===== config.mk =====
export PLATFORM = asap7
export DESIGN_NAME = lb_region_dispatcher
export DESIGN_NICKNAME = d
export VERILOG_FILES = /design/src/rtl/lb_region_dispatcher.sv
export SDC_FILE = /design/constraint.sdc
export NUM_CORES = 1
export LEC_CHECK = 0
export ABC_AREA = 1
export ABC_CLOCK_PERIOD_IN_PS = 1039
export BUFFER_PORTS_ARGS = -buffer_cell BUFx2_ASAP7_75t_R
export CORE_MARGIN = 1.2
export CORE_UTILIZATION = 45
export CORNER = WC
export DETAILED_ROUTE_END_ITERATION = 10
export PLACE_DENSITY = 0.7
export SETUP_SLACK_MARGIN = 20.0
export SYNTH_ARGS = -nofsm -noshare
export SYNTH_HDL_FRONTEND = slang
export SYNTH_SLANG_ARGS = --single-unit

===== constraint.sdc =====
# times in ps, capacitances in fF
create_clock -name aclk -period 1039 [get_ports aclk]
set_input_delay 103.9 -clock aclk [delete_from_list [all_inputs] [get_ports aclk]]
set_output_delay 103.9 -clock aclk [all_outputs]
set_load 1 [all_outputs]

===== src/rtl/lb_region_dispatcher.sv =====
// -----------------------------------------------------------------------------
// lb_region_dispatcher
//
// Purpose:
//   Front end of the load balancer. HTTP request metadata is buffered in a
//   small in-order FIFO. The operator ID of the request at the head of the FIFO
//   is compared with the operator loaded in every reconfigurable region.
//     - If an idle region holds it, a dispatch command is issued to the
//       lowest-index such region.
//     - If a region holds it but every such region is busy, the head waits.
//     - If no region holds it and PR_EN=1, a reconfiguration request is
//       issued for a round-robin victim region. The dispatcher then waits for
//       pr_done and retries the same entry against the updated region table.
//     - If no region holds it and PR_EN=0, the entry is dropped and counted.
//   Requests are served strictly in order. A waiting head blocks all entries
//   behind it.
//
// Ports:
//   aclk, aresetn      clock, asynchronous active-low reset
//   meta_tvalid/tready/tdata
//                      request metadata stream into the FIFO
//   region_stats_in    one W-bit slot per region: the operator currently loaded
//   region_busy        one bit per region: 1 = region occupied
//   lb_ctrl_valid/ready/lb_ctrl
//                      dispatch command {region index, operator ID}
//   pr_ctrl_valid/ready/pr_ctrl
//                      reconfiguration request {victim index, operator ID}
//   pr_done            one-cycle pulse: reconfiguration finished
//   queue_level        FIFO occupancy, 0..QDEPTH
//   drop_cnt           saturating count of dropped misses
// -----------------------------------------------------------------------------
module lb_region_dispatcher #(
    parameter int OPERATOR_ID_WIDTH = 16,
    parameter int HTTP_META_WIDTH   = 8,
    parameter int N_REGIONS         = 4,
    parameter int QDEPTH            = 4,
    parameter int PR_EN             = 1
) (
    input  logic                                   aclk,
    input  logic                                   aresetn,
    input  logic                                   meta_tvalid,
    output logic                                   meta_tready,
    input  logic [HTTP_META_WIDTH-1:0]             meta_tdata,
    input  logic [N_REGIONS*OPERATOR_ID_WIDTH-1:0] region_stats_in,
    input  logic [N_REGIONS-1:0]                   region_busy,
    output logic                                   lb_ctrl_valid,
    input  logic                                   lb_ctrl_ready,
    output logic [2*OPERATOR_ID_WIDTH-1:0]         lb_ctrl,
    output logic                                   pr_ctrl_valid,
    input  logic                                   pr_ctrl_ready,
    output logic [2*OPERATOR_ID_WIDTH-1:0]         pr_ctrl,
    input  logic                                   pr_done,
    output logic [$clog2(QDEPTH):0]                queue_level,
    output logic [31:0]                            drop_cnt
);

    localparam int W    = OPERATOR_ID_WIDTH;
    localparam int IDXW = $clog2(N_REGIONS);
    localparam int PTRW = $clog2(QDEPTH);
    localparam int CNTW = PTRW + 1;

    typedef enum logic [2:0] {
        S_IDLE,
        S_LOOKUP,
        S_DISPATCH,
        S_PR_REQ,
        S_PR_WAIT
    } state_t;

    // ------------------------------------------------------------------
    // Registers
    // ------------------------------------------------------------------
    state_t            state_reg,   state_next;
    logic [PTRW-1:0]   wr_ptr_reg;
    logic [PTRW-1:0]   rd_ptr_reg,  rd_ptr_next;
    logic [CNTW-1:0]   count_reg;
    logic [W-1:0]      head_op_reg;
    logic [W-1:0]      mem_reg [QDEPTH];
    logic [2*W-1:0]    lb_ctrl_reg, lb_ctrl_next;
    logic [2*W-1:0]    pr_ctrl_reg, pr_ctrl_next;
    logic [IDXW-1:0]   victim_reg,  victim_next;
    logic [IDXW-1:0]   rr_ptr_reg,  rr_ptr_next;
    logic [31:0]       drop_cnt_reg, drop_cnt_next;
    logic              ready_en_reg;

    // ------------------------------------------------------------------
    // Combinational signals
    // ------------------------------------------------------------------
    logic [W-1:0]          op_in;
    logic                  push;
    logic                  pop;
    logic [N_REGIONS-1:0]  match_vec;
    logic [N_REGIONS-1:0]  avail_vec;
    logic                  any_match;
    logic                  hit_found;
    logic [IDXW-1:0]       hit_idx;
    logic                  victim_found;
    logic [IDXW-1:0]       victim_idx;
    logic                  more_pending;

    // Zero-extend or truncate the metadata to operator-ID width.
    genvar gi;
    generate
        for (gi = 0; gi < W; gi++) begin : g_op
            if (gi < HTTP_META_WIDTH) begin : g_copy
                assign op_in[gi] = meta_tdata[gi];
            end else begin : g_zero
                assign op_in[gi] = 1'b0;
            end
        end
    endgenerate

    // Per-region comparison of the head operator against the loaded one.
    generate
        for (gi = 0; gi < N_REGIONS; gi++) begin : g_match
            assign match_vec[gi] = (region_stats_in[gi*W +: W] == head_op_reg);
            assign avail_vec[gi] = match_vec[gi] & ~region_busy[gi];
        end
    endgenerate

    assign any_match = |match_vec;

    // Region index placed in the low bits of a W-bit field, upper bits zero.
    function automatic logic [W-1:0] idx_ext(input logic [IDXW-1:0] idx);
        logic [W-1:0] ext;
        ext            = '0;
        ext[IDXW-1:0]  = idx;
        return ext;
    endfunction

    // Lowest-index idle region that already holds the operator.
    always_comb begin
        hit_found = 1'b0;
        hit_idx   = '0;
        for (int i = N_REGIONS - 1; i >= 0; i--) begin
            if (avail_vec[i]) begin
                hit_found = 1'b1;
                hit_idx   = IDXW'(i);
            end
        end
    end

    // First idle region starting at rr_ptr and wrapping modulo N_REGIONS.
    // The loop runs downward so the smallest offset from rr_ptr wins.
    // N_REGIONS need not be a power of two, so the wrap is an explicit subtract.
    always_comb begin
        logic [IDXW:0] cand;
        victim_found = 1'b0;
        victim_idx   = '0;
        cand         = '0;
        for (int i = N_REGIONS - 1; i >= 0; i--) begin
            cand = {1'b0, rr_ptr_reg} + (IDXW+1)'(i);
            if (cand >= (IDXW+1)'(N_REGIONS)) begin
                cand = cand - (IDXW+1)'(N_REGIONS);
            end
            if (!region_busy[cand[IDXW-1:0]]) begin
                victim_found = 1'b1;
                victim_idx   = cand[IDXW-1:0];
            end
        end
    end

    // ------------------------------------------------------------------
    // FIFO
    // ------------------------------------------------------------------
    // Ready is held low until the first clock edge after reset release.
    assign meta_tready = ready_en_reg && (count_reg < CNTW'(QDEPTH));
    assign push        = meta_tvalid && meta_tready;
    assign rd_ptr_next = rd_ptr_reg + PTRW'(pop);
    assign more_pending = (count_reg > CNTW'(1));

    always_ff @(posedge aclk) begin
        if (push) begin
            mem_reg[wr_ptr_reg] <= op_in;
        end
    end

    always_ff @(posedge aclk or negedge aresetn) begin
        if (!aresetn) begin
            wr_ptr_reg   <= '0;
            rd_ptr_reg   <= '0;
            count_reg    <= '0;
            head_op_reg  <= '0;
            ready_en_reg <= 1'b0;
        end else begin
            ready_en_reg <= 1'b1;
            if (push) begin
                wr_ptr_reg <= wr_ptr_reg + PTRW'(1);
            end
            rd_ptr_reg <= rd_ptr_next;
            case ({push, pop})
                2'b10:   count_reg <= count_reg + CNTW'(1);
                2'b01:   count_reg <= count_reg - CNTW'(1);
                default: count_reg <= count_reg;
            endcase
            // The head is read one edge ahead, from the next read address. When
            // that address is written in the same cycle, the FIFO is empty,
            // so the incoming word is forwarded directly.
            if (push && (wr_ptr_reg == rd_ptr_next)) begin
                head_op_reg <= op_in;
            end else begin
                head_op_reg <= mem_reg[rd_ptr_next];
            end
        end
    end

    // ------------------------------------------------------------------
    // Control FSM
    // ------------------------------------------------------------------
    always_ff @(posedge aclk or negedge aresetn) begin
        if (!aresetn) begin
            state_reg    <= S_IDLE;
            lb_ctrl_reg  <= '0;
            pr_ctrl_reg  <= '0;
            victim_reg   <= '0;
            rr_ptr_reg   <= '0;
            drop_cnt_reg <= '0;
        end else begin
            state_reg    <= state_next;
            lb_ctrl_reg  <= lb_ctrl_next;
            pr_ctrl_reg  <= pr_ctrl_next;
            victim_reg   <= victim_next;
            rr_ptr_reg   <= rr_ptr_next;
            drop_cnt_reg <= drop_cnt_next;
        end
    end

    always_comb begin
        state_next    = state_reg;
        pop           = 1'b0;
        lb_ctrl_next  = lb_ctrl_reg;
        pr_ctrl_next  = pr_ctrl_reg;
        victim_next   = victim_reg;
        rr_ptr_next   = rr_ptr_reg;
        drop_cnt_next = drop_cnt_reg;

        case (state_reg)
            S_IDLE: begin
                if (count_reg != '0) begin
                    state_next = S_LOOKUP;
                end
            end

            S_LOOKUP: begin
                if (hit_found) begin
                    lb_ctrl_next = {idx_ext(hit_idx), head_op_reg};
                    state_next   = S_DISPATCH;
                end else if (any_match) begin
                    // Operator is loaded but every holder is busy: keep polling.
                    state_next = S_LOOKUP;
                end else if (PR_EN != 0) begin
                    if (victim_found) begin
                        pr_ctrl_next = {idx_ext(victim_idx), head_op_reg};
                        victim_next  = victim_idx;
                        state_next   = S_PR_REQ;
                    end
                end else begin
                    pop = 1'b1;
                    if (drop_cnt_reg != 32'hFFFF_FFFF) begin
                        drop_cnt_next = drop_cnt_reg + 32'd1;
                    end
                    state_next = more_pending ? S_LOOKUP : S_IDLE;
                end
            end

            S_DISPATCH: begin
                if (lb_ctrl_ready) begin
                    pop        = 1'b1;
                    state_next = more_pending ? S_LOOKUP : S_IDLE;
                end
            end

            S_PR_REQ: begin
                if (pr_ctrl_ready) begin
                    if (victim_reg == IDXW'(N_REGIONS - 1)) begin
                        rr_ptr_next = '0;
                    end else begin
                        rr_ptr_next = victim_reg + IDXW'(1);
                    end
                    state_next = S_PR_WAIT;
                end
            end

            S_PR_WAIT: begin
                // The entry stays at the head and is looked up again once the
                // region table reflects the new operator.
                if (pr_done) begin
                    state_next = S_LOOKUP;
                end
            end

            default: begin
                state_next = S_IDLE;
            end
        endcase
    end

    // ------------------------------------------------------------------
    // Outputs
    // ------------------------------------------------------------------
    assign lb_ctrl_valid = (state_reg == S_DISPATCH);
    assign pr_ctrl_valid = (state_reg == S_PR_REQ);
    assign lb_ctrl       = lb_ctrl_reg;
    assign pr_ctrl       = pr_ctrl_reg;
    assign queue_level   = count_reg;
    assign drop_cnt      = drop_cnt_reg;

endmodule


===== asap7_excerpts/config.mk =====
# Excerpt of asap7/config.mk
# A value set with ?= is a default, which the design's own settings replace.
export DONT_USE_CELLS          = *x1p*_ASAP7* *xp*_ASAP7*
export DONT_USE_CELLS          += SDF* ICG*
export IO_PLACER_H             ?= M4
export IO_PLACER_V             ?= M5
export PLACE_DENSITY ?= 0.60
export MIN_ROUTING_LAYER       ?= M2
export MIN_CLK_ROUTING_LAYER   ?= M4
export MAX_ROUTING_LAYER       ?= M7

===== asap7_excerpts/tech.lef =====
# Excerpt of asap7/lef/asap7_tech_1x_201209.lef
LAYER M1
  TYPE ROUTING ;
  DIRECTION VERTICAL ;
  PITCH 0.036 ;
  WIDTH 0.018 ;
END M1
LAYER M2
  TYPE ROUTING ;
  DIRECTION HORIZONTAL ;
  WIDTH 0.018 ;
  PITCH 0.045 0.036 ;
END M2
LAYER M3
  TYPE ROUTING ;
  DIRECTION VERTICAL ;
  PITCH 0.036 ;
  WIDTH 0.018 ;
END M3
LAYER M4
  TYPE ROUTING ;
  DIRECTION HORIZONTAL ;
  PITCH 0.048 ;
  WIDTH 0.024 ;
END M4
LAYER M5
  TYPE ROUTING ;
  DIRECTION VERTICAL ;
  PITCH 0.048 ;
  WIDTH 0.024 ;
END M5
LAYER M6
  TYPE ROUTING ;
  DIRECTION HORIZONTAL ;
  PITCH 0.064 ;
  WIDTH 0.032 ;
END M6
LAYER M7
  TYPE ROUTING ;
  DIRECTION VERTICAL ;
  PITCH 0.064 ;
  WIDTH 0.032 ;
  TYPE ROUTING ;
  DIRECTION VERTICAL ;
END M7
# Excerpt of asap7/lef/asap7sc7p5t_28_R_1x_220121a.lef
SITE asap7sc7p5t
  CLASS CORE ;
  SIZE 0.054 BY 0.270 ;
END asap7sc7p5t

===== asap7_excerpts/setRC.tcl =====
# Excerpt of asap7/setRC.tcl
# kohm/um and fF/um, for estimates until the routed wires are extracted.
set_layer_rc -layer M2 -resistance 4.62311E-02 -capacitance 1.84542E-01
set_layer_rc -layer M3 -resistance 3.63251E-02 -capacitance 1.53955E-01
set_layer_rc -layer M4 -resistance 2.03083E-02 -capacitance 1.89434E-01
set_layer_rc -layer M5 -resistance 1.93005E-02 -capacitance 1.71593E-01
set_layer_rc -layer M6 -resistance 1.18619E-02 -capacitance 1.76146E-01
set_layer_rc -layer M7 -resistance 1.25311E-02 -capacitance 1.47030E-01
set_wire_rc -signal -resistance 3.23151E-02 -capacitance 1.73323E-01
set_wire_rc -clock -resistance 5.13971E-02 -capacitance 1.44549E-01

===== asap7_excerpts/cells.lib =====
/* Excerpt of the cell library that the flow read, with its values unchanged. Cells: for some kinds
   of gate, the type with the most instances after synthesis (run 1). Some cells of the worst setup
   path after layout (run 1) are included. Delay tables are given for some arcs of that path, cut to
   the rows and columns near its slews and loads. Of an arc's conditions, only those that set its
   delay on the path are kept. Further tables are examples, with their first few index points only.
   All files have the units and conditions of the first. Everything else is left out. */
/* asap7/lib/NLDM/asap7sc7p5t_INVBUF_RVT_SS_nldm_220122.lib.gz */
library (asap7sc7p5t_INVBUF_RVT_SS_nldm_211120) {
  delay_model : table_lookup;
  capacitive_load_unit (1,ff);
  leakage_power_unit : "1pW";
  time_unit : "1ps";
  voltage_unit : "1V";
  input_threshold_pct_fall : 50;
  input_threshold_pct_rise : 50;
  nom_temperature : 100;
  nom_voltage : 0.63;
  output_threshold_pct_fall : 50;
  output_threshold_pct_rise : 50;
  slew_lower_threshold_pct_fall : 10;
  slew_lower_threshold_pct_rise : 10;
  slew_upper_threshold_pct_fall : 90;
  slew_upper_threshold_pct_rise : 90;
  operating_conditions (PVT_0P63V_100C) {
    process : 1;
    temperature : 100;
    voltage : 0.63;
  }
  cell (BUFx2_ASAP7_75t_R) {
    area : 0.0729;
    leakage_power () {
      value : 1885.9;
    }
    pin (Y) {
      direction : output;
      function : "A";
    }
    pin (A) {
      direction : input;
      capacitance : 0.5065;
    }
  }
  cell (INVx1_ASAP7_75t_R) {
    area : 0.04374;
    leakage_power () {
      value : 707.158;
    }
    pin (Y) {
      direction : output;
      function : "!A";
    }
    pin (A) {
      direction : input;
      capacitance : 0.578766;
    }
  }
}
/* asap7/lib/NLDM/asap7sc7p5t_SEQ_RVT_SS_nldm_220123.lib */
library (asap7sc7p5t_SEQ_RVT_SS_nldm_220123) {
  lu_table_template (delay_template_7x7) {
    variable_1 : input_net_transition;
    variable_2 : total_output_net_capacitance;
  }
  cell (DFFASRHQNx1_ASAP7_75t_R) {
    area : 0.37908;
    pin (QN) {
      direction : output;
      function : "IQN";
      timing () {
        related_pin : "CLK";
        timing_sense : non_unate;
        timing_type : rising_edge;
        cell_rise (delay_template_7x7) {
          index_1 ("10, 20, 40");
          index_2 ("11.52, 23.04");
          values ( \
            "159.987, 234.236", \
            "163.711, 237.961", \
            "170.7, 245.036" \
          );
        }
      }
    }
    pin (CLK) {
      direction : input;
      capacitance : 0.433982;
    }
    pin (D) {
      direction : input;
      capacitance : 0.527811;
    }
    pin (RESETN) {
      direction : input;
      capacitance : 0.704025;
    }
    pin (SETN) {
      direction : input;
      capacitance : 1.02641;
    }
    ff (IQN,IQNN) {
      clear : "!SETN";
      clocked_on : "CLK";
      next_state : "!D";
      preset : "!RESETN";
    }
  }
}
/* asap7/lib/NLDM/asap7sc7p5t_SIMPLE_RVT_SS_nldm_211120.lib.gz */
library (asap7sc7p5t_SIMPLE_RVT_SS_nldm_211120) {
  lu_table_template (delay_template_7x7_x1) {
    variable_1 : input_net_transition;
    variable_2 : total_output_net_capacitance;
  }
  power_lut_template (power_template_7x7_x1) {
    variable_1 : input_transition_time;
    variable_2 : total_output_net_capacitance;
  }
  cell (AND2x2_ASAP7_75t_R) {
    area : 0.08748;
    pin (Y) {
      direction : output;
      function : "(A * B)";
      timing () {
        related_pin : "B";
        timing_sense : positive_unate;
        timing_type : combinational;
        cell_rise (delay_template_7x7_x1) {
          index_1 ("10, 20, 40, 80");
          index_2 ("1.44, 2.88, 5.76");
          values ( \
            "29.6422, 35.3243, 45.3045", \
            "32.8624, 38.5289, 48.544", \
            "39.1545, 44.7979, 54.791", \
            "48.3686, 54.1786, 64.3634" \
          );
        }
      }
    }
    pin (A) {
      direction : input;
      capacitance : 0.447496;
    }
    pin (B) {
      direction : input;
      capacitance : 0.490388;
    }
  }
  cell (NAND2x1_ASAP7_75t_R) {
    area : 0.08748;
    leakage_power () {
      value : 1019.9;
    }
    pin (Y) {
      direction : output;
      function : "(!A) + (!B)";
      timing () {
        related_pin : "A";
        timing_sense : negative_unate;
        timing_type : combinational;
        cell_rise (delay_template_7x7_x1) {
          index_1 ("20, 40");
          index_2 ("0.72, 1.44");
          values ( \
            "20.3222, 25.1208", \
            "27.0473, 32.5429" \
          );
        }
      }
      timing () {
        related_pin : "B";
        timing_sense : negative_unate;
        timing_type : combinational;
        cell_rise (delay_template_7x7_x1) {
          index_1 ("20, 40, 80, 160");
          index_2 ("0.72, 1.44, 2.88, 5.76, 11.52");
          values ( \
            "17.548, 22.3197, 31.8669, 50.5575, 87.4359", \
            "23.1055, 29.3877, 39.2225, 57.8283, 94.6082", \
            "30.7731, 39.3122, 52.6255, 72.7843, 109.539", \
            "41.2719, 53.0757, 71.5333, 99.1841, 140.36" \
          );
        }
      }
      internal_power () {
        related_pin : "B";
        rise_power (power_template_7x7_x1) {
          index_1 ("5, 10, 20");
          index_2 ("0.72, 1.44");
          values ( \
            "0.154834, 0.159677", \
            "0.148475, 0.154539", \
            "0.143537, 0.146808" \
          );
        }
      }
    }
    pin (A) {
      direction : input;
      capacitance : 0.924899;
    }
    pin (B) {
      direction : input;
      capacitance : 0.924444;
    }
  }
  cell (NOR2x1_ASAP7_75t_R) {
    area : 0.08748;
    leakage_power () {
      value : 1352.53;
    }
    pin (Y) {
      direction : output;
      function : "(!A * !B)";
      timing () {
        related_pin : "B";
        timing_sense : negative_unate;
        timing_type : combinational;
        cell_rise (delay_template_7x7_x1) {
          index_1 ("20, 40");
          index_2 ("1.44, 2.88");
          values ( \
            "21.2471, 30.6211", \
            "26.8619, 36.9603" \
          );
        }
        cell_fall (delay_template_7x7_x1) {
          index_1 ("20, 40");
          index_2 ("5.76, 11.52, 23.04, 46.08");
          values ( \
            "40.5106, 68.3756, 124.102, 235.211", \
            "48.0459, 75.9674, 131.651, 242.712" \
          );
        }
      }
    }
    pin (A) {
      direction : input;
      capacitance : 0.940205;
    }
    pin (B) {
      direction : input;
      capacitance : 0.955654;
    }
  }
  cell (XNOR2x2_ASAP7_75t_R) {
    area : 0.16038;
    pin (Y) {
      direction : output;
      function : "(A * B) + (!A * !B)";
      timing () {
        related_pin : "A";
        timing_sense : negative_unate;
        timing_type : combinational;
        when : "!B";
        cell_fall (delay_template_7x7_x1) {
          index_1 ("80, 160, 320");
          index_2 ("1.44, 2.88");
          values ( \
            "70.9354, 76.5282", \
            "83.8612, 89.4026", \
            "102.893, 108.437" \
          );
        }
      }
    }
    pin (A) {
      direction : input;
      capacitance : 0.902191;
    }
    pin (B) {
      direction : input;
      capacitance : 0.858791;
    }
  }
}

Cells and area after synthesis (run 1), for the excerpt's cell types.
Cells by type: NAND2x1 (count 110, area of all instances 9.623 µm²); BUFx2 (count 99, area of all instances 7.217 µm²); NOR2x1 (count 89, area of all instances 7.786 µm²); INVx1 (count 55, area of all instances 2.406 µm²); DFFASRHQNx1 (count 41, area of all instances 15.542 µm²); AND2x2 (count 28, area of all instances 2.449 µm²); XNOR2x2 (count 11, area of all instances 1.764 µm²); other types (25) (count 250, area of all instances 36.989 µm²); total (count 683, area of all instances 83.777 µm²).

Slew, load and delay along the final worst setup path (run 1). With extracted wires. A load is pins plus wire; the timer also models wire resistance, so a delay can differ from the table's value at that load.

Path type: register to register. Launch clock arrival: 93.8 ps.

Arcs: DFFASRHQNx1 (arc CLK -> QN, edge in and out rise -> rise, input wire delay 0.0 ps, input slew 37.1 ps, load 12.56 fF, arc delay 175.3 ps); XNOR2x2 (arc A -> Y, edge in and out rise -> fall, input wire delay 1.7 ps, input slew 202.2 ps, load 1.04 fF, arc delay 87.3 ps); NOR2x1 (arc B -> Y, edge in and out fall -> rise, input wire delay 0.0 ps, input slew 20.3 ps, load 1.71 fF, arc delay 23.0 ps); AND2x2 (arc B -> Y, edge in and out rise -> rise, input wire delay 0.1 ps, input slew 32.5 ps, load 1.27 fF, arc delay 36.1 ps); NAND3x1 (arc A -> Y, edge in and out rise -> fall, input wire delay 0.1 ps, input slew 17.8 ps, load 0.92 fF, arc delay 14.5 ps); NAND2x1 (arc A -> Y, edge in and out fall -> rise, input wire delay 0.1 ps, input slew 22.2 ps, load 1.00 fF, arc delay 23.0 ps); NOR2x1 (arc B -> Y, edge in and out rise -> fall, input wire delay 0.1 ps, input slew 26.0 ps, load 14.00 fF, arc delay 80.9 ps); NAND2x1 (arc B -> Y, edge in and out fall -> rise, input wire delay 2.6 ps, input slew 158.1 ps, load 10.60 fF, arc delay 132.4 ps); NAND2x1 (arc B -> Y, edge in and out rise -> fall, input wire delay 1.1 ps, input slew 191.3 ps, load 1.09 fF, arc delay 34.9 ps); NAND2x1 (arc B -> Y, edge in and out fall -> rise, input wire delay 0.1 ps, input slew 46.7 ps, load 0.72 fF, arc delay 24.4 ps).

Arrival time: 731.4 ps. Required time: 1100.6 ps. Slack: 369.2 ps.

==> results.md, run 1 <==
- Register bit total from synthesis: 73
- Peak supply drop: 1520 uV
- Slowest-stage cell, CP: DFFASRHQNx1
- Placed cell areas: 91.8 um2
- Critical path data arrival time: 731 ps
- Detailed Routing Iterations Pass 1: 4
- Cell variety after synth: 32
- R2R Path Start: head_op_reg[3]
- Total of warnings raised by yosys: 1
- Ys async rst share: 0.562
- DR iter-0 viols: 86
- Fin area: 94.1 um2
- Maxcap violations: 0
- Residual DRC: 0
- Crit Path Class: register to register
- Synth Area per Inst: 0.123 um2
- CP max stage delay: 175 ps
- I/O Pins: 184
- Seq pwr share: 0.316
- Post-DP HPWL: 1350 um
- FF-to-FF setup slack: 369 ps
- Post-DRT Antenna Nets: 0
- Pint: 257 uW
- Mapped Cells: 683
- Crit-path cells: XNOR2x2 > NOR2x1 > AND2x2 > NAND3x1 > NAND2x1 > NOR2x1 > NAND2x1 > NAND2x1 > NAND2x1
- Sink Count: 73
- Clk slew on worst S/H paths: 39 ps
- Initial Util: 0.467
- Tmin final: 670 ps
- Post-synthesis sequential area ratio: 0.297
- Diode count: 0
- Period Utilization, post-route: 0.645
- Crit end category: register
- Final setup fails: 0
- GP Congestion: 0.529
- Sw Pwr: 198 uW
- Worst setup SP type: register
- CP Buf/Inv Count: 0
- Worst-skew pair later-pin latency: 95 ps
- Worst endpoint required time: 1101 ps
- First-pass GRT wire length: 2550 um
- Synthesized area: 83.8 um2
- R2R depth: 9
- Slew HR: 0.270
- GR Overflow Total: 0
- Leak Pwr: 858 nW
- Wl on M2: 585 um
- Core Box Area: 179 um2
- Synth Flop Type: DFFASRHQNx1
- Cts bufs inserted: 9
- M3 wire len: 739 um
- Post-CTS Setup Bufs: 0
- TritonCTS clock tree: done
- Worst setup skew after layout: 7.29 ps
- Drt wl/cell: 1.74 um
- CP max FO: 13
- Post-route setup TNS: 0 ps
- Fillers: 1,034
- All-layer global routing usage: 0.0760
- Post-Route WL: 1600 um
- Die W: 16.0 um
- Vias per cell: 6.00
- Fmax: 1.49 GHz
- Net Sw Frac: 0.434
- DR vias: 5,515
- H-tree Lvls: 3
- M4 wire length: 120 um
- Number of global-route vias before repair: 5,273
- Post-CTS resize count: 0
- Clock Path Buffers: 2
- RSZ-0062 raised after global routing: false
- Worst-Margin Slew: 234 ps
- Number of hold buffers added after CTS: 0
- Comb pwr share: 0.572
- Clk pwr share: 0.112
- Die area: 257 um2
- RR Endpoint: pr_ctrl[4]
- Largest net degree at the start of global routing: 27
- Port bufs: 107
- NumNets Final: 898
- Final slew viol count: 0
- Max reg flops: 32
- Hold Vio Cnt, Final: 0
- Outcome: finished clean
- CP dominant cell by count: NAND2x1
- Worst hold path type: input port to async pin
- Area growth from synthesis to final layout: 12.3%
- Layout cell share with drive strength beyond 1: 0.278
- DIE HEIGHT: 16.0 um
- Row count: 49
- Power density cells: 4850 nW/um2
- Clock root cell: BUFx4
- CP delay by family, top: simple AND/OR/NAND/NOR gates
-- cell type report --
| class | count | area [um2] | area share |
|---|---|---|---|
| multi-input combinational | 447 | 48.3 | 0.513 |
| tie | 118 | 5.16 | 0.0548 |
| clock buffer | 11 | 1.56 | 0.0166 |
| inverter | 59 | 2.74 | 0.0291 |
| clock inverter | 5 | 0.729 | 0.00775 |
| sequential | 73 | 24.9 | 0.264 |
| tap | 98 | 2.86 | 0.0304 |
| timing repair buffer | 108 | 7.87 | 0.0837 |
-- synth_stat cells, types with 3 or more instances --
cell type      n  area [um2]
XOR2x2        33        5.29
DFFASRHQNx1   41        15.5
OAI21x1       30        3.50
NAND2x2        3       0.437
AND3x1         5       0.437
NOR3x1         7        1.12
BUFx2         99        7.22
DFFHQNx1      32        9.33
AO21x1        34        2.97
OA21x2        21        2.14
AOI21x1       17        1.98
INVx1         55        2.41
NOR2x1        89        7.79
XNOR2x2       11        1.76
AOI22x1       13        1.90
AND2x2        28        2.45
NAND2x1      110        9.62
NAND3x1       35        5.61
-- cells in the final DEF, fill, tap and decap left out, types with 3 or more instances in the layout --
| cell | Yosys | layout |
|---|---|---|
| AO21x1 | 34 | 34 |
| TIEHIx1 | 1 | 42 |
| AND2x2 | 28 | 28 |
| NAND2x1 | 110 | 110 |
| XOR2x2 | 33 | 33 |
| DFFHQNx1 | 32 | 32 |
| NOR2x1 | 89 | 89 |
| XNOR2x2 | 11 | 11 |
| OAI21x1 | 30 | 30 |
| OA21x2 | 21 | 21 |
| BUFx4 | 0 | 9 |
| NAND2x2 | 3 | 3 |
| INVx1 | 55 | 55 |
| BUFx2 | 99 | 108 |
| NOR3x1 | 7 | 7 |
| DFFASRHQNx1 | 41 | 41 |
| AND3x1 | 5 | 5 |
| TIELOx1 | 1 | 76 |
| AOI21x1 | 17 | 17 |
| AOI22x1 | 13 | 13 |
| NAND3x1 | 35 | 35 |
-- through the flow --
stage / hold slack [ps] / setup slack (ps) / power [mW] / util / std cells
after detailed placement: 98.8 / 373 / 0.408 / 0.512 / 903
final: 11.8 / 369 / 0.457 / 0.525 / 919
after global routing: 6.50 / 338 / 0.477 / 0.525 / 919
after global placement: 97.5 / 382 / 0.407 / 0.512 / 903
after CTS: 9.57 / 369 / 0.459 / 0.525 / 919
after floorplan: 75.7 / 516 / 0.382 / - / 799
-- cells by family after synthesis --
| group | synth area share |
|---|---|
| other cells | 0.00104 |
| flops | 0.297 |
| simple gates | 0.337 |
| compound gates | 0.155 |
| xor+xnor | 0.0842 |
| buf+inv | 0.125 |
-- worst max-delay path by stage --
stage               cells after the start  slack [ps]           start             end
finish                                  9         369  head_op_reg[3]      pr_ctrl[4]
global route                            9         338  head_op_reg[3]      pr_ctrl[4]
CTS                                     9         369  head_op_reg[3]      pr_ctrl[4]
detailed placement                      9         373  head_op_reg[3]      pr_ctrl[4]
global placement                        9         382  head_op_reg[3]      pr_ctrl[5]
floorplan                              13         516    state_reg[1]  head_op_reg[0]
-- power groups by stage --
stage	combinational [mW]	sequential, mW	clock [mW]
floorplan	0.252	0.130	0
global placement	0.260	0.147	0
detailed placement	0.261	0.147	0
CTS	0.262	0.145	0.0520
global route	0.276	0.147	0.0541
finish	0.261	0.144	0.0512
-- routing by layer --
layer | vias up | track usage | part of all wire
M7 | - | 0 | 0
M3 | 316 | 0.147 | 0.46
M4 | 147 | 0.0252 | 0.075
M6 | 0 | 0 | 0
M1 | 2227 | - | -
M5 | 0 | 0.0423 | 0.097
M2 | 2825 | 0.158 | 0.37
No activity file was read; power rests on OpenSTA's default activity.
==> run 2: changes to the inputs <==
--- a/config.mk
+++ b/config.mk
@@ -5,14 +5,14 @@
 export SDC_FILE = /design/constraint.sdc
 export NUM_CORES = 1
 export LEC_CHECK = 0
-export ABC_AREA = 1
-export ABC_CLOCK_PERIOD_IN_PS = 1039
+export ABC_AREA = 0
+export ABC_CLOCK_PERIOD_IN_PS = 595
 export BUFFER_PORTS_ARGS = -buffer_cell BUFx2_ASAP7_75t_R
 export CORE_MARGIN = 1.2
 export CORE_UTILIZATION = 45
 export CORNER = WC
 export DETAILED_ROUTE_END_ITERATION = 10
-export PLACE_DENSITY = 0.7
+export PLACE_DENSITY = 0.75
 export SETUP_SLACK_MARGIN = 20.0
 export SYNTH_ARGS = -nofsm -noshare
 export SYNTH_HDL_FRONTEND = slang
==> constraint.sdc (replaced) <==
# times in ps, capacitances in fF
create_clock -name aclk -period 595 [get_ports aclk]
set_input_delay 59.5 -clock aclk [delete_from_list [all_inputs] [get_ports aclk]]
set_output_delay 59.5 -clock aclk [all_outputs]
set_load 1 [all_outputs]
==> run 2 against run 1 <==
  * Utilization increased by 1.1 points
  * Die area shrank 16%
  * Power up 32%
  * Hold slack got worse by 5.0 ps
  * Worst setup slack got worse by 300 ps
  * Sequential power is 69% higher
  * Maximum frequency increased by 27%
  * Final area shrank 17%
  * Final cell count fell by 18%
  * Sequential share of layout area is 5.6 points higher
  * Synthesized cell count down 24%
  * Synthesized area is 19% lower
==> results.md, run 2 <==
- Clock root cell: BUFx4
- Overall Power: 605 uW (+32%)
- Post-DP HPWL: 1210 um (-10%)
- TritonCTS clock tree: done
- Cell accounting for the most synthesized area: DFFASRHQNx1
- DR iter-0 viols: 82 (-4.7%)
- Worst-Margin Slew: 217 ps (-16.5 ps)
- M4 wire length: 171 um (+43%)
- Slew HR: 0.322 (+0.0517)
- Drt wl/cell: 1.93 um (+11%)
- Hold Vio Cnt, Final: 0 (unchanged)
- Crit Path Class: register to register
- Clk slew on worst S/H paths: 38 ps (-2 ps)
- Period Utilization, post-route: 0.889 (+0.245)
- Mapped Cells: 520 (-24%)
- Wl on M2: 540 um (-7.7%)
- First-pass GRT wire length: 2250 um (-12%)
- Leak Pwr: 726 nW (-15%)
- DIE HEIGHT: 14.7 um (-8.4%)
- Worst endpoint required time: 660 ps (-441 ps)
- Post-CTS Setup Bufs: 0 (unchanged)
- Initial Util: 0.470 (+0.00233)
- Commonest cells after routing, fill and taps aside: BUFx2 (114), TIELOx1 (76), INVx1 (57)
- Sink Count: 73 (unchanged)
- Most frequent cells after synthesis: BUFx2 (92), INVx1 (57), DFFASRHQNx1 (41), NAND2x1 (40), OA21x2 (33)
- NumNets Final: 740 (-18%)
- Post-route setup TNS: 0 ps (unchanged)
- All-layer global routing usage: 0.0809 (+0.00490)
- Ys async rst share: 0.562 (unchanged)
- Busiest grt layer: M2
- Worst-skew pair later-pin latency: 91 ps (-3 ps)
- Fillers: 779 (-25%)
- Peak supply drop: 2270 uV (+49%)
- Fmax: 1.89 GHz (+27%)
- Synthesized area: 68.1 um2 (-19%)
- Diode count: 0 (unchanged)
- Row count: 44 (-10%)
- Share of the synthesized area in the top cell type: 0.228 (+0.0428)
- Die area: 216 um2 (-16%)
- Residual DRC: 0 (unchanged)
- Outcome: finished clean
- Worst setup skew after layout: 7.12 ps (-0.171 ps)
- M4 Track Usage GR: 0.0232 (-0.00198)
- Most frequent cell after synthesis: BUFx2
- Layout cell share with drive strength beyond 1: 0.323 (+0.0451)
- Synth Area per Inst: 0.131 um2 (+6.7%)
- Core Box Area: 145 um2 (-19%)
- Vias per cell: 6.33 (+5.4%)
- Detailed Routing Iterations Pass 1: 4 (unchanged)
- Post-Route WL: 1450 um (-9.6%)
- Cts bufs inserted: 9 (unchanged)
- H-tree Lvls: 3 (unchanged)
- Max reg flops: 32 (unchanged)
- GRT M3 Usage: 0.157 (+0.00982)
- Port bufs: 107 (unchanged)
- Largest net degree at the start of global routing: 25 (-7.4%)
- Worst setup SP type: register
- Final slew viol count: 0 (unchanged)
- Leading cell type in the layout, fill and taps excluded: BUFx2
- M3 wire len: 665 um (-10%)
- Power density cells: 7790 nW/um2 (+61%)
- Post-synthesis sequential area ratio: 0.365 (+0.0685)
- Top cells by area, synth: DFFASRHQNx1 (23%), DFFHQNx1 (14%), BUFx2 (9.9%)
- Synth Flop Type: DFFASRHQNx1
- CP max FO: 14 (+1)
- Maxcap violations: 0 (unchanged)
- Critical path data arrival time: 594 ps (-138 ps)
- RSZ-0062 raised after global routing: false
- Crit end category: register
- Tmin final: 529 ps (-141 ps)
- Clock Path Buffers: 2 (unchanged)
- Worst hold path type: input port to async pin
- Number of global-route vias before repair: 4,493 (-15%)
- DR vias: 4,751 (-14%)
- Final setup fails: 0 (unchanged)
- Post-DRT Antenna Nets: 0 (unchanged)
- Total of warnings raised by yosys: 1 (unchanged)
- Register bit total from synthesis: 73 (unchanged)
- Area growth from synthesis to final layout: 14.1%
- I/O Pins: 184 (unchanged)
- Die W: 14.7 um (-8.4%)
- Cell variety after synth: 38 (+19%)
- GR Overflow Total: 0 (unchanged)
- GP Congestion: 0.597 (+13%)
- M2 usage: 0.190 (+0.0316)
-- run 2: cell count changes after synthesis, sizes merged, moves of 20 or more --
cell,delta
AND2,-24
NAND2,-73
NAND3,-33
NOR2,-77
OAI21,-29
OR4,+20
XNOR2,+28
XOR2,-31
-- run 2: area by class of cell --
cell class	count	area, um2	share of cell area
Clock buffer	10	1.04	0.0133
Inverter	57	2.49	0.0321
Tie cell	118	5.16	0.0665
Clock inverter	6	0.510	0.00657
Tap cell	88	2.57	0.0330
Sequential cell	73	24.9	0.320
Timing Repair Buffer	114	8.31	0.107
Multi-Input combinational cell	285	32.7	0.421
-- run 2: report_power, final --
part | switching (mW) | internal (mW)
Sequential | 0.0545 | 0.189
Clock | 0.0413 | 0.0278
Combinational | 0.133 | 0.159
-- run 2: kinds of logic after synthesis --
family | after synthesis | share of synthesized area
other | 2 | 0.00129
AND/OR/NAND/NOR | 132 | 0.185
AO/OA/AOI/OAI | 112 | 0.192
XOR/XNOR | 41 | 0.103
flip-flops | 73 | 0.365
buffers and inverters | 160 | 0.153
-- run 2: through the flow --
stage,setup WS (ps),instance area [um2],hold slack (ps),std cells,utilization
3_5_place_dp,75.2,76.0,84.4,734,0.525
2_1_floorplan,115,73.1,31.3,636,-
5_1_grt,56.7,77.7,3.57,751,0.536
6_report,65.9,77.7,6.83,751,0.536
3_3_place_gp,79.9,76.0,83.7,734,0.525
4_1_cts,73.0,77.7,6.43,751,0.536
-- run 2: timing repair --
| action | CTS | global route |
|---|---|---|
| gates resized for setup | 0 | 0 |
| hold endpoints to repair | 23 | 0 |
| hold buffers | 1 | 0 |
-- run 2: worst paths after layout --
kind                                     start             to  slack (ps)  cells after the start
worst min-delay path                   aresetn     lb_ctrl[5]           7                      2
worst max register to register  head_op_reg[2]  victim_reg[1]          66                      6
max in group asynchronous              aresetn  rd_ptr_reg[1]         434                      3
min in group aclk                meta_tdata[5]  mem_reg[0][5]           8                      2
worst min register to register      pr_ctrl[6]     pr_ctrl[6]          84                      1
worst max-delay path            head_op_reg[2]  victim_reg[1]          66                      6
-- run 2: critical path, cell delays in order (launching register included) --
cell,delay (ps)
DFFASRHQNx1,152
XNOR2x1,54
OR4x1,72
OR3x1,50
AND4x2,55
NAND3x2,71
AO21x1,45
-- run 2: per-layer routing --
metal,share of wire,vias to the layer above
M7,0,-
M6,0,0
M5,0.048,0
M4,0.12,98
M3,0.46,396
M2,0.37,2486
M1,-,1771
